[config.mk]
export PLATFORM = asap7
export DESIGN_NAME = matrix_add_stream
export DESIGN_NICKNAME = d
export VERILOG_FILES = /design/src/rtl/matrix_add_stream.sv
export VERILOG_INCLUDE_DIRS = /design/src /design/src/rtl
export SDC_FILE = /design/constraint.sdc
export NUM_CORES = 1
export LEC_CHECK = 0
export BUFFER_PORTS_ARGS = -buffer_cell BUFx2_ASAP7_75t_R
export CORE_MARGIN = 2
export CORE_UTILIZATION = 53
export CORNER = TC
export CTS_CLUSTER_DIAMETER = 30
export DETAILED_ROUTE_END_ITERATION = 10
export MAX_ROUTING_LAYER = M5
export PLACE_DENSITY = 0.75
export SYNTH_ARGS = -nofsm -noshare
export SYNTH_HDL_FRONTEND = slang
export SYNTH_SLANG_ARGS = --single-unit
[constraint.sdc]
# times in ps, capacitances in fF
create_clock -name clk -period 891 [get_ports clk]
set_input_delay 89.1 -clock clk [delete_from_list [all_inputs] [get_ports clk]]
set_output_delay 89.1 -clock clk [all_outputs]
set_load 10 [all_outputs]
[src/rtl/config.svh]
// Word-width configuration shared by the matrix adder datapath.
`ifndef N
`define N 16
`endif

[src/rtl/matrix_add_stream.sv]
// Row-serial handshaked signed-magnitude matrix adder/subtractor with one registered output row.
// Optional build macro MATADD_SAT_EN: saturate overflowing lane magnitudes instead of wrapping.
`include "config.svh"

module matrix_add_stream #(
  parameter int R = 3,
  parameter int C = 4
) (
  input  logic                 clk,
  input  logic                 rst,
  input  logic                 in_valid,
  output logic                 in_ready,
  input  logic                 in_sub,
  input  logic [`N*C-1:0]      a_row,
  input  logic [`N*C-1:0]      b_row,
  output logic                 out_valid,
  input  logic                 out_ready,
  output logic [`N*C-1:0]      c_row,
  output logic [((R > 1) ? $clog2(R) : 1)-1:0] out_row_idx,
  output logic                 out_last,
  output logic [C-1:0]         out_ovf,
  output logic                 busy
);

  localparam int NW = `N;
  localparam int IW = (R > 1) ? $clog2(R) : 1;

  logic [IW-1:0]   row_cnt;
  logic            mode;
  logic            in_xfer;
  logic            row_sub;
  logic            row_last;
  logic [NW*C-1:0] nxt_c;
  logic [C-1:0]    nxt_ovf;

  // Returns {overflow, result word} for one lane.
  function automatic logic [NW:0] lane_op(input logic [NW-1:0] a,
                                          input logic [NW-1:0] b,
                                          input logic          sub);
    logic          sa, sb, sr, ovf;
    logic [NW-2:0] ma, mb, mr;
    logic [NW-1:0] sum;
    sa  = a[NW-1];
    sb  = b[NW-1] ^ sub;
    ma  = a[NW-2:0];
    mb  = b[NW-2:0];
    ovf = 1'b0;
    sum = '0;
    if (sa == sb) begin
      sum = {1'b0, ma} + {1'b0, mb};
      ovf = sum[NW-1];
      sr  = sa;
`ifdef MATADD_SAT_EN
      mr  = ovf ? '1 : sum[NW-2:0];
`else
      mr  = sum[NW-2:0];
`endif
    end else if (ma >= mb) begin
      mr = ma - mb;
      sr = sa;
    end else begin
      mr = mb - ma;
      sr = sb;
    end
    // A zero magnitude is always encoded as +0.
    if (mr == '0) sr = 1'b0;
    return {ovf, sr, mr};
  endfunction

  assign in_ready = !out_valid || out_ready;
  assign in_xfer  = in_valid && in_ready;
  assign row_sub  = (row_cnt == '0) ? in_sub : mode;
  assign row_last = (row_cnt == IW'(R - 1));
  assign busy     = (row_cnt != '0);

  always_comb begin
    logic [NW:0] r;
    nxt_c   = '0;
    nxt_ovf = '0;
    r       = '0;
    for (int j = 0; j < C; j++) begin
      r                = lane_op(a_row[j*NW +: NW], b_row[j*NW +: NW], row_sub);
      nxt_c[j*NW +: NW] = r[NW-1:0];
      nxt_ovf[j]       = r[NW];
    end
  end

  always_ff @(posedge clk) begin
    if (rst) begin
      row_cnt     <= '0;
      mode        <= 1'b0;
      out_valid   <= 1'b0;
      c_row       <= '0;
      out_row_idx <= '0;
      out_last    <= 1'b0;
      out_ovf     <= '0;
    end else begin
      if (in_xfer) begin
        if (row_cnt == '0) mode <= in_sub;
        row_cnt     <= row_last ? '0 : row_cnt + 1'b1;
        out_valid   <= 1'b1;
        c_row       <= nxt_c;
        out_row_idx <= row_cnt;
        out_last    <= row_last;
        out_ovf     <= nxt_ovf;
      end else if (out_ready) begin
        out_valid <= 1'b0;
      end
    end
  end

endmodule

==> run metrics, run 1 <==
wire length per cell 2.445 um; Netlist Area Pre-Place 185.6 um2; DP HPWL 3800 um; filler instances 1917; cts repair resizes 0; Max H-tree Level 3; Post-Syn Instances 1652; Routed M4 length 479 um; worst-path fanout max 28; Worst VDD drop 1.355 mV; Area after DPL 196.7 um2; M3 routed WL 2237 um; Tmin final 509.3 ps; post-route cell area 198.9 um2; critical path launch point row_cnt[1]$_SDFFE_PP0P_; # setup viols final 0; Final Worst Setup Slack 381.7 ps; RSZ-0062 raised after global routing false; M2 WL 1758 um; hold depth 2; Site Rows 68; Hold Path End mode$_SDFFE_PP0P_; Worst-Margin Slew 220.8 ps; static leakage 151.0 nW; global-route wire length before repair 7117 um; share of layout cells above drive strength 1 50.23%; Clock transition at path regs 28 ps; sequential cell area fraction in the yosys report 11.79%; Hold Path Class in -> reg; asr flop ratio synth 0%; CP Capture Type flip-flop; routed vias 15560; core footprint 342.0 um2; Max-Cap Viols 0; Clock Latency Late Sink 65 ps; Peak Freq 1964 MHz; final worst-path cycle share 57.16%; FF-to-FF Start row_cnt[1]$_SDFFE_PP0P_; Inserted Clock Buffers 9; Yosys top cell by area DFFHQNx1; fin cells 1910; maximum number of pins on one net before global-route repair 68; Total GRT Usage 13.62%; CTS tree done; Hold Buf Count CTS 0; overall routed net length 4670 um; outcome finished, final reports clean; clk sinks 75; YS warnings 1; clock skew 4.269 ps; WP data required 954 ps; first-pass iteration count of the detailed router 6; Antenna diodes 0; Setup WS pre-CTS 354.9 ps; Clock Tree Buf Depth 2; Nets 1917; Pwr Density 3051 nW/um2; Layout area overhead 7.158%; CTS root buffer BUFx4; CP Class reg -> reg; vias in the first global route 13800; Vias/cell 8.147; I/O Pins 207; Yosys reg bits 75; DRC Markers 0; Post-synth top flop DFFHQNx1; Die Span X 22.71 um; R2R setup slack 382 ps; reg2reg path depth 10; hold_sp in_sub; Starting Density 54.25%; Final GP Congestion 0.6900; startpoint types flip-flop; Slew HR 30.99%; placed insts 1894; Die Area 515.8 um2; Setup TNS 0 ps; Syn Nets 1800; Yosys top cell area share 11.79%; I/O Buffers 206; Iter 0 DRT Violations 359; syn avg cell area 0.1123 um2; Synth area leaders DFFHQNx1 12%, MAJx2 9.3%, AO21x1 8.1%, XNOR2x2 7.0%, OA211x2 6.3%; antenna viol nets, final 0; final hold viol count 0; Die H 22.71 um; Synth cell types 47; Slew Viols, Final 0; CP Data Arrival Time 573 ps; Post-CTS Setup Bufs 0; worst reg2reg endpoint c_row[63]$_SDFFE_PP0P_; GRT overflow 0
## through the flow
step	power [mW]	utilization, %	hold slack (ps)
after CTS	0.6069	58.14	50.88
after detailed placement	0.5298	57.52	61.40
after floorplan	0.4732	-	56.31
after global routing	0.6262	58.14	49.15
final	0.6068	58.14	54.08
after global placement	0.5278	57.52	59.99
## per-layer routing
layer / vias to the layer above / GRT usage, % / part of all wire [%]
M3: 938 / 21.14 / 48
M6: 0 / - / 0
M1: 6013 / - / -
M7: - / - / 0
M2: 8470 / 23.94 / 38
M4: 139 / 2.798 / 10
M5: 0 / 2.799 / 4.2
## registers in the layout, indices dropped and copies added (netlist names)
name	flops
out_last	1
row_cnt	2
out_row_idx	2
c_row	64
mode	1
out_ovf	4
out_valid	1
## how the worst max path moves through the flow
| stage | endpoint | slack [ps] | depth (start not counted) |
|---|---|---|---|
| 2_1_floorplan | c_row[47]$_SDFFE_PP0P_ | 399 | 15 |
| 3_3_place_gp | c_row[47]$_SDFFE_PP0P_ | 358 | 16 |
| 3_5_place_dp | c_row[47]$_SDFFE_PP0P_ | 355 | 16 |
| 6_report | c_row[63]$_SDFFE_PP0P_ | 382 | 10 |
| 5_1_grt | c_row[63]$_SDFFE_PP0P_ | 368 | 10 |
| 4_1_cts | c_row[63]$_SDFFE_PP0P_ | 381 | 10 |
## layout make-up
cell class / instances / area, um2 / share of cell area (%)
clock inverter: 4 / 0.4374 / 0.2200
sequential: 75 / 21.87 / 11.00
timing repair buffer: 210 / 15.37 / 7.728
multi-input combinational: 1262 / 146.2 / 73.53
clock buffer: 12 / 1.677 / 0.8432
inverter: 211 / 9.317 / 4.685
tap: 136 / 3.966 / 1.994
## report_power, final
group / total, mW / internal [mW] / leakage, nW / switching (mW)
registers: 0.119 / 0.116 / 17.0 / 0.00375
clock network: 0.0792 / 0.0390 / 2.80 / 0.0401
logic: 0.408 / 0.185 / 131 / 0.223
## synthesized netlist by cell type, types with 8 or more instances
library cell / count
DFFHQNx1: 75
OA22x2: 8
XOR2x2: 28
OR4x1: 19
AND4x1: 19
OR2x2: 52
BUFx2: 85
XNOR2x2: 81
NOR2x1: 49
OR3x1: 47
OAI21x1: 18
NAND2x1: 85
AO221x1: 23
AND3x1: 45
AO22x1: 11
FAx1: 15
AOI21x1: 32
AOI211x1: 12
OA21x2: 73
OA211x2: 101
AO21x1: 171
OR5x1: 10
AND2x2: 126
INVx1: 206
MAJx2: 131
BUFx3: 13
AO31x2: 17
AO32x1: 12
OA31x2: 24
## critical path: stages, from the launching register on
cell and delay (ps):
DFFHQNx1 77, AND2x2 35, AO21x1 45, XNOR2x2 42
XNOR2x2 72, OA211x2 63, AO221x1 31, XNOR2x2 30
OR4x1 34, OR5x1 49, OA31x2 25
## cell usage in the layout, fill, tap and decap left out, types with 6 or more instances in the layout
| master | instances |
|---|---|
| AND4x1 | 19 |
| AO21x1 | 171 |
| OAI21x1 | 18 |
| AO22x1 | 11 |
| NAND2x1 | 85 |
| DFFHQNx1 | 75 |
| FAx1 | 15 |
| OA22x2 | 8 |
| AND2x2 | 126 |
| AOI21x1 | 32 |
| OA31x2 | 24 |
| BUFx4 | 9 |
| AOI211x1 | 12 |
| AO211x2 | 6 |
| OR4x1 | 19 |
| OR2x2 | 52 |
| INVx1 | 205 |
| OA21x2 | 73 |
| OR3x1 | 47 |
| AOI22x1 | 6 |
| OA211x2 | 101 |
| AO32x1 | 12 |
| AO221x1 | 23 |
| AND3x1 | 45 |
| INVx2 | 6 |
| XOR2x2 | 28 |
| MAJx2 | 131 |
| AO31x2 | 17 |
| AOI221x1 | 7 |
| OR5x1 | 10 |
| NOR2x1 | 49 |
| XNOR2x2 | 81 |
| XNOR2x1 | 7 |
| BUFx2 | 206 |
## logic make-up after synthesis
family,share of synthesized area (%)
AOI/OAI and AO/OA,34.83
xor gates and xnor gates,10.08
adders and majority gates,10.91
buffers and inverters,9.420
DFF,11.79
and+or+nand+nor,22.97
Note: power is estimated with default switching activity, not from simulation.
==> run 2: changes to the inputs <==
clock period = 474 ps   (was 891 ps; I/O delays follow)
==> run metrics, run 2 (synthesis gave the netlist of run 1 again) <==
Total GRT Usage 14.01% (+0.39 points); outcome finished, final reports clean; RSZ-0062 raised after global routing false; static leakage 160.8 nW (+6.5%); Clock Tree Buf Depth 2 (unchanged); Top Registers c_row: 64 flops, out_ovf: 4 flops; max reg flops 64 (unchanged); multi-input gate area in the final layout 146.2 um2 (about the same); Inserted Clock Buffers 9 (unchanged); wire length per cell 2.396 um (-2.0%); Setup TNS 0 ps (unchanged); M3 routed WL 2323 um (+3.8%); Layout area overhead 11.55%; Slew Viols, Final 0 (unchanged); global-route wire length before repair 7320 um (+2.9%); overall routed net length 4789 um (+2.5%); Die H 22.71 um (unchanged); CP Data Arrival Time 511 ps (-62 ps); Hold Buf Count CTS 0 (unchanged); I/O Buffers 206 (unchanged); clk sinks 75 (unchanged); worst-path fanout max 14 (-50%); Nets 2006 (+4.6%); Hold Path Class in -> reg; final worst-path cycle share 94.15% (+37 points); vias in the first global route 14430 (+4.6%); Die Area 515.8 um2 (unchanged); core footprint 342.0 um2 (unchanged); final hold viol count 0 (unchanged); highest routed metal layer M5; Tmin final 446.3 ps (-63.00 ps); most common cell after layout, fill and taps aside BUFx2; Clock transition at path regs 27 ps (about the same); Slew HR 30.20% (-0.79 points); DP HPWL 3972 um (+4.5%); first-pass iteration count of the detailed router 4 (-2); Clock Latency Late Sink 64 ps (about the same); Vias/cell 7.985 (-2.0%); WP data required 539 ps (-416 ps); DRC Markers 0 (unchanged); filler instances 1961 (+2.3%); I/O Pins 207 (unchanged); GRT overflow 0 (unchanged); startpoint types flip-flop; Setup WS pre-CTS -6.418 ps (-361.3 ps); Antenna diodes 0 (unchanged); CP Class reg -> reg; CTS root buffer BUFx4; Site Rows 68 (unchanged); CTS tree done; most flop-heavy register c_row; Die Span X 22.71 um (unchanged); Pwr Density 5711 nW/um2 (+87%); Routed M4 length 482 um (+0.63%); # setup viols final 0 (unchanged); Worst VDD drop 2.847 mV (+110%); antenna viol nets, final 0 (unchanged); maximum number of pins on one net before global-route repair 68 (unchanged); Final Worst Setup Slack 27.71 ps (-354.0 ps); clock skew 4.392 ps (+0.1226 ps); CP Capture Type flip-flop; most frequent cells in the layout 207 x BUFx2, 205 x INVx1, 170 x AO21x1; total power 1.182 mW (+95%); share of layout cells above drive strength 1 52.66% (+2.4 points); Max-Cap Viols 0 (unchanged); M2 WL 1792 um (+1.9%); Worst-Margin Slew 223.4 ps (+2.536 ps); Starting Density 54.25% (unchanged); routed vias 15960 (+2.6%); FF/Latch Area 21.87 um2 (unchanged); Iter 0 DRT Violations 375 (+4.5%); Peak Freq 2241 MHz (+14%); Max H-tree Level 3 (unchanged); Final GP Congestion 0.7127 (+3.3%)
run 2: worst max-delay path, stage by stage, from the launching register on:
cell	delay, ps
DFFHQNx1	64
AND2x2	32
AO21x2	35
XNOR2x2	37
XNOR2x2	56
OA211x2	50
AO221x1	31
XNOR2x2	31
OR4x1	34
OR5x1	49
OA31x2	25
run 2: per-stage QoR:
step / hold slack, ps / util [%] / cell area (um2) / instances
floorplan: 56.31 / - / 185.6 / 1652
global route: 8.484 / 60.52 / 207.0 / 1999
finish: 13.64 / 60.52 / 207.0 / 1999
global placement: 62.51 / 59.80 / 204.5 / 1983
detailed placement: 62.12 / 59.80 / 204.5 / 1983
CTS: 11.80 / 60.52 / 207.0 / 1999
run 2: worst paths after layout:
path | from | endpoint | slack, ps | cells past startpoint
max | row_cnt[0]$_SDFFE_PP0P_ | c_row[63]$_SDFFE_PP0P_ | 28 | 10
max reg2reg | row_cnt[0]$_SDFFE_PP0P_ | c_row[63]$_SDFFE_PP0P_ | 28 | 10
min | in_sub | mode$_SDFFE_PP0P_ | 14 | 2
min reg2reg | c_row[56]$_SDFFE_PP0P_ | c_row[56]$_SDFFE_PP0P_ | 60 | 1
run 2: layout make-up:
type | instances | share of cell area, %
sequential | 75 | 10.56
inverter | 211 | 4.501
tap | 136 | 1.916
clock buffer | 14 | 0.9861
clock inverter | 2 | 0.2043
multi-input combinational | 1262 | 70.64
timing repair buffer | 299 | 11.18
run 2: power breakdown:
part	leakage, nW	internal (mW)	switching, mW
registers	17.0	0.217	0.00678
logic	141	0.371	0.427
clock network	3.05	0.0864	0.0731
total	161	0.675	0.507
run 2: routing by layer:
layer | vias up | track usage (%)
M1 | 6193 | -
M6 | 0 | -
M2 | 8699 | 24.23
M5 | 0 | 2.620
M4 | 150 | 2.760
M3 | 920 | 22.36
M7 | - | -
run 2: what timing repair did:
| action | CTS | global route |
|---|---|---|
| setup buffers | 0 | 0 |
| setup endpoints to repair | 0 | 1 |
| resized for setup | 0 | 1 |
==> run 3: changes to the inputs <==
ABC_AREA = 1   (was unset)
CELL_PAD_IN_SITES_DETAIL_PLACEMENT = 0   (was unset)
CELL_PAD_IN_SITES_GLOBAL_PLACEMENT = 1   (was unset)
CORE_UTILIZATION = 46   (was 53)
PLACE_DENSITY = 0.83   (was 0.75)
==> run metrics, run 3 <==
Peak Freq 2273 MHz (+1.4%); Total GRT Usage 12.90% (-1.1 points); asr flop ratio synth 0% (unchanged); CP delay by family, top simple AND/OR/NAND/NOR gates; YS warnings 1 (unchanged); most frequent cells in the layout 364 x INVx1, 307 x NAND2x1, 279 x NOR2x1; post-synthesis compound-gate area fraction 37.18% (+2.3 points); Simple-Gate Fraction of Synth Area 33.65% (+11 points); Pwr Density 5368 nW/um2 (-6.0%); I/O Buffers 206 (unchanged); Setup TNS 0 ps (unchanged); Post-CTS Setup Bufs 0 (unchanged); WP data required 513 ps (-25 ps); CP Capture Type flip-flop; Clock transition at path regs 17 ps (-10 ps); Nets 2558 (+28%); outcome finished, final reports clean; FF-to-FF Start row_cnt[1]$_SDFFE_PP0P_; total power 1.327 mW (+12%); Starting Density 46.87% (-7.4 points); first-pass iteration count of the detailed router 4 (unchanged); Iter 0 DRT Violations 205 (-45%); Final GP Congestion 0.6771 (-5.0%); Tmin final 440.0 ps (-6.317 ps); Die Span X 26.19 um (+15%); startpoint types flip-flop; Final Worst Setup Slack 34.03 ps (+6.317 ps); reg2reg path depth 16 (+6); Yosys top cell area share 12.88% (+1.1 points); hold slack 24.26 ps (+10.63 ps); Post-synth top flop DFFHQNx1; DP HPWL 4988 um (+26%); overall routed net length 5704 um (+19%); Netlist Area Pre-Place 226.4 um2 (+22%); clock skew 3.873 ps (-0.5186 ps); Critical Path Sink c_row[63]$_SDFFE_PP0P_; most numerous cell in the Yosys netlist INVx1; Setup WS pre-CTS 27.52 ps (+33.94 ps); adder-cell share of the synthesized area 1.758% (-9.2 points); Yosys reg bits 75 (unchanged); placed insts 2561 (+29%); Finished Core Util 51.18% (-9.3 points); RSZ-0062 raised after global routing false; Synth top cells by count 366 x INVx1, 307 x NAND2x1, 279 x NOR2x1, 250 x AOI21x1, 234 x OAI21x1; final worst-path cycle share 92.82% (-1.3 points); vias in the first global route 16910 (+17%); I/O Pins 207 (unchanged); worst-path fanout max 17 (+3); Post-Syn Instances 2218 (+34%); Slew HR 37.92% (+7.7 points); most flop-heavy register c_row; CP Data Arrival Time 479 ps (-32 ps); Clock Tree Buf Depth 2 (unchanged); Inserted Clock Buffers 9 (unchanged); post-route cell area 247.2 um2 (+19%); fin cells 2576 (+29%); routed vias 18400 (+15%); CTS root buffer BUFx8; Site Rows 81 (+19%); GRT overflow 0 (unchanged); R2R setup slack 34 ps (+6 ps); final hold viol count 0 (unchanged); core footprint 483.0 um2 (+41%); wire length per cell 2.214 um (-7.6%); Die Area 685.7 um2 (+33%); syn avg cell area 0.1021 um2 (-9.1%); Crit path buffers/inverters 3 (+3); Top Registers c_row: 64 flops, out_ovf: 4 flops; worst reg2reg endpoint c_row[63]$_SDFFE_PP0P_; sequential cell area fraction in the yosys report 9.659% (-2.1 points); CP peak stage delay 63 ps (about the same); static leakage 181.5 nW (+13%); critical path launch point row_cnt[1]$_SDFFE_PP0P_; Antenna diodes 0 (unchanged); Crit path top cell by count NOR2x1; # setup viols final 0 (unchanged); Die H 26.19 um (+15%); maximum number of pins on one net before global-route repair 76 (+12%); Max H-tree Level 3 (unchanged); Worst path depth 16 (+6); share of layout cells above drive strength 1 27.59% (-25 points); Synth cell types 32 (-32%); filler instances 2807 (+43%); Yosys top cell by area AOI21x1; Syn Nets 2366 (+31%); cts repair resizes 0 (unchanged); slowest CP cell DFFHQNx1; Worst-Margin Slew 198.7 ps (-24.69 ps); Layout area overhead 9.189%; CP Cell Sequence AND2x2, NOR2x1, NOR2x1, XOR2x2, INVx1, NAND2x1, NAND2x1, INVx2, NOR2x1, INVx1, AOI21x1, OAI21x1, NOR2x1, NAND2x1, OAI21x1, AOI21x1; global-route wire length before repair 8811 um (+20%); clk sinks 75 (unchanged); CTS tree done; max reg flops 64 (unchanged); CP Class reg -> reg; Slew Viols, Final 0 (unchanged); Area after DPL 244.3 um2 (+19%); largest family of logic cells by synthesized area compound AO/OA/AOI/OAI gates; XOR/XNOR Fraction of Synth Area 8.075% (-2.0 points); Max-Cap Viols 0 (unchanged); DRC Markers 0 (unchanged); Synth area leaders AOI21x1 13%, OAI21x1 12%, NAND2x1 12%, NOR2x1 11%, DFFHQNx1 9.7%; Hold Buf Count CTS 0 (unchanged); most common cell after layout, fill and taps aside INVx1; Worst VDD drop 2.689 mV (-5.6%); Vias/cell 7.141 (-11%); Clock Latency Late Sink 57 ps (-7 ps); antenna viol nets, final 0 (unchanged); Hold Path Class in -> reg
==> run 3: cells by family (layout without fill, tap and decap cells) <==
logic type,Yosys count,after routing
AO/OA/AOI/OAI,769,769
XOR/XNOR,114,114
adder cells (fa/ha/maj),22,22
buffers and inverters,440,636
flip-flops,75,75
AND/OR/NAND/NOR,798,798
==> run 3: layer usage <==
metal	track usage (%)	routed length, um
M4	2.481	448
M3	20.08	2745
M6	-	0
M2	23.00	2279
M7	-	0
M5	2.446	230
==> run 3: worst min-delay path by stage <==
stage | startpoint | to | slack [ps] | depth (start not counted)
3_5_place_dp | c_row[57]$_SDFFE_PP0P_ | c_row[57]$_SDFFE_PP0P_ | 59 | 1
4_1_cts | in_sub | mode$_SDFFE_PP0P_ | 22 | 2
6_report | in_sub | mode$_SDFFE_PP0P_ | 24 | 2
5_1_grt | in_sub | mode$_SDFFE_PP0P_ | 20 | 2
2_1_floorplan | c_row[26]$_SDFFE_PP0P_ | c_row[26]$_SDFFE_PP0P_ | 56 | 1
3_3_place_gp | c_row[57]$_SDFFE_PP0P_ | c_row[57]$_SDFFE_PP0P_ | 59 | 1
==> run 3: layout make-up <==
| cell class | instances | area (um2) | share of cell area (%) |
|---|---|---|---|
| clock inverter | 1 | 0.07290 | 0.02949 |
| tap | 162 | 4.724 | 1.911 |
| multi-input combinational | 1703 | 182.6 | 73.87 |
| clock buffer | 14 | 2.887 | 1.168 |
| inverter | 390 | 17.54 | 7.095 |
| sequential | 75 | 21.87 | 8.846 |
| timing repair buffer | 231 | 17.50 | 7.077 |
==> run 3: report_power, final <==
group	switching [mW]	total (mW)	internal, mW
Clock	0.0733	0.197	0.124
Sequential	0.00846	0.225	0.216
Combinational	0.581	0.906	0.324
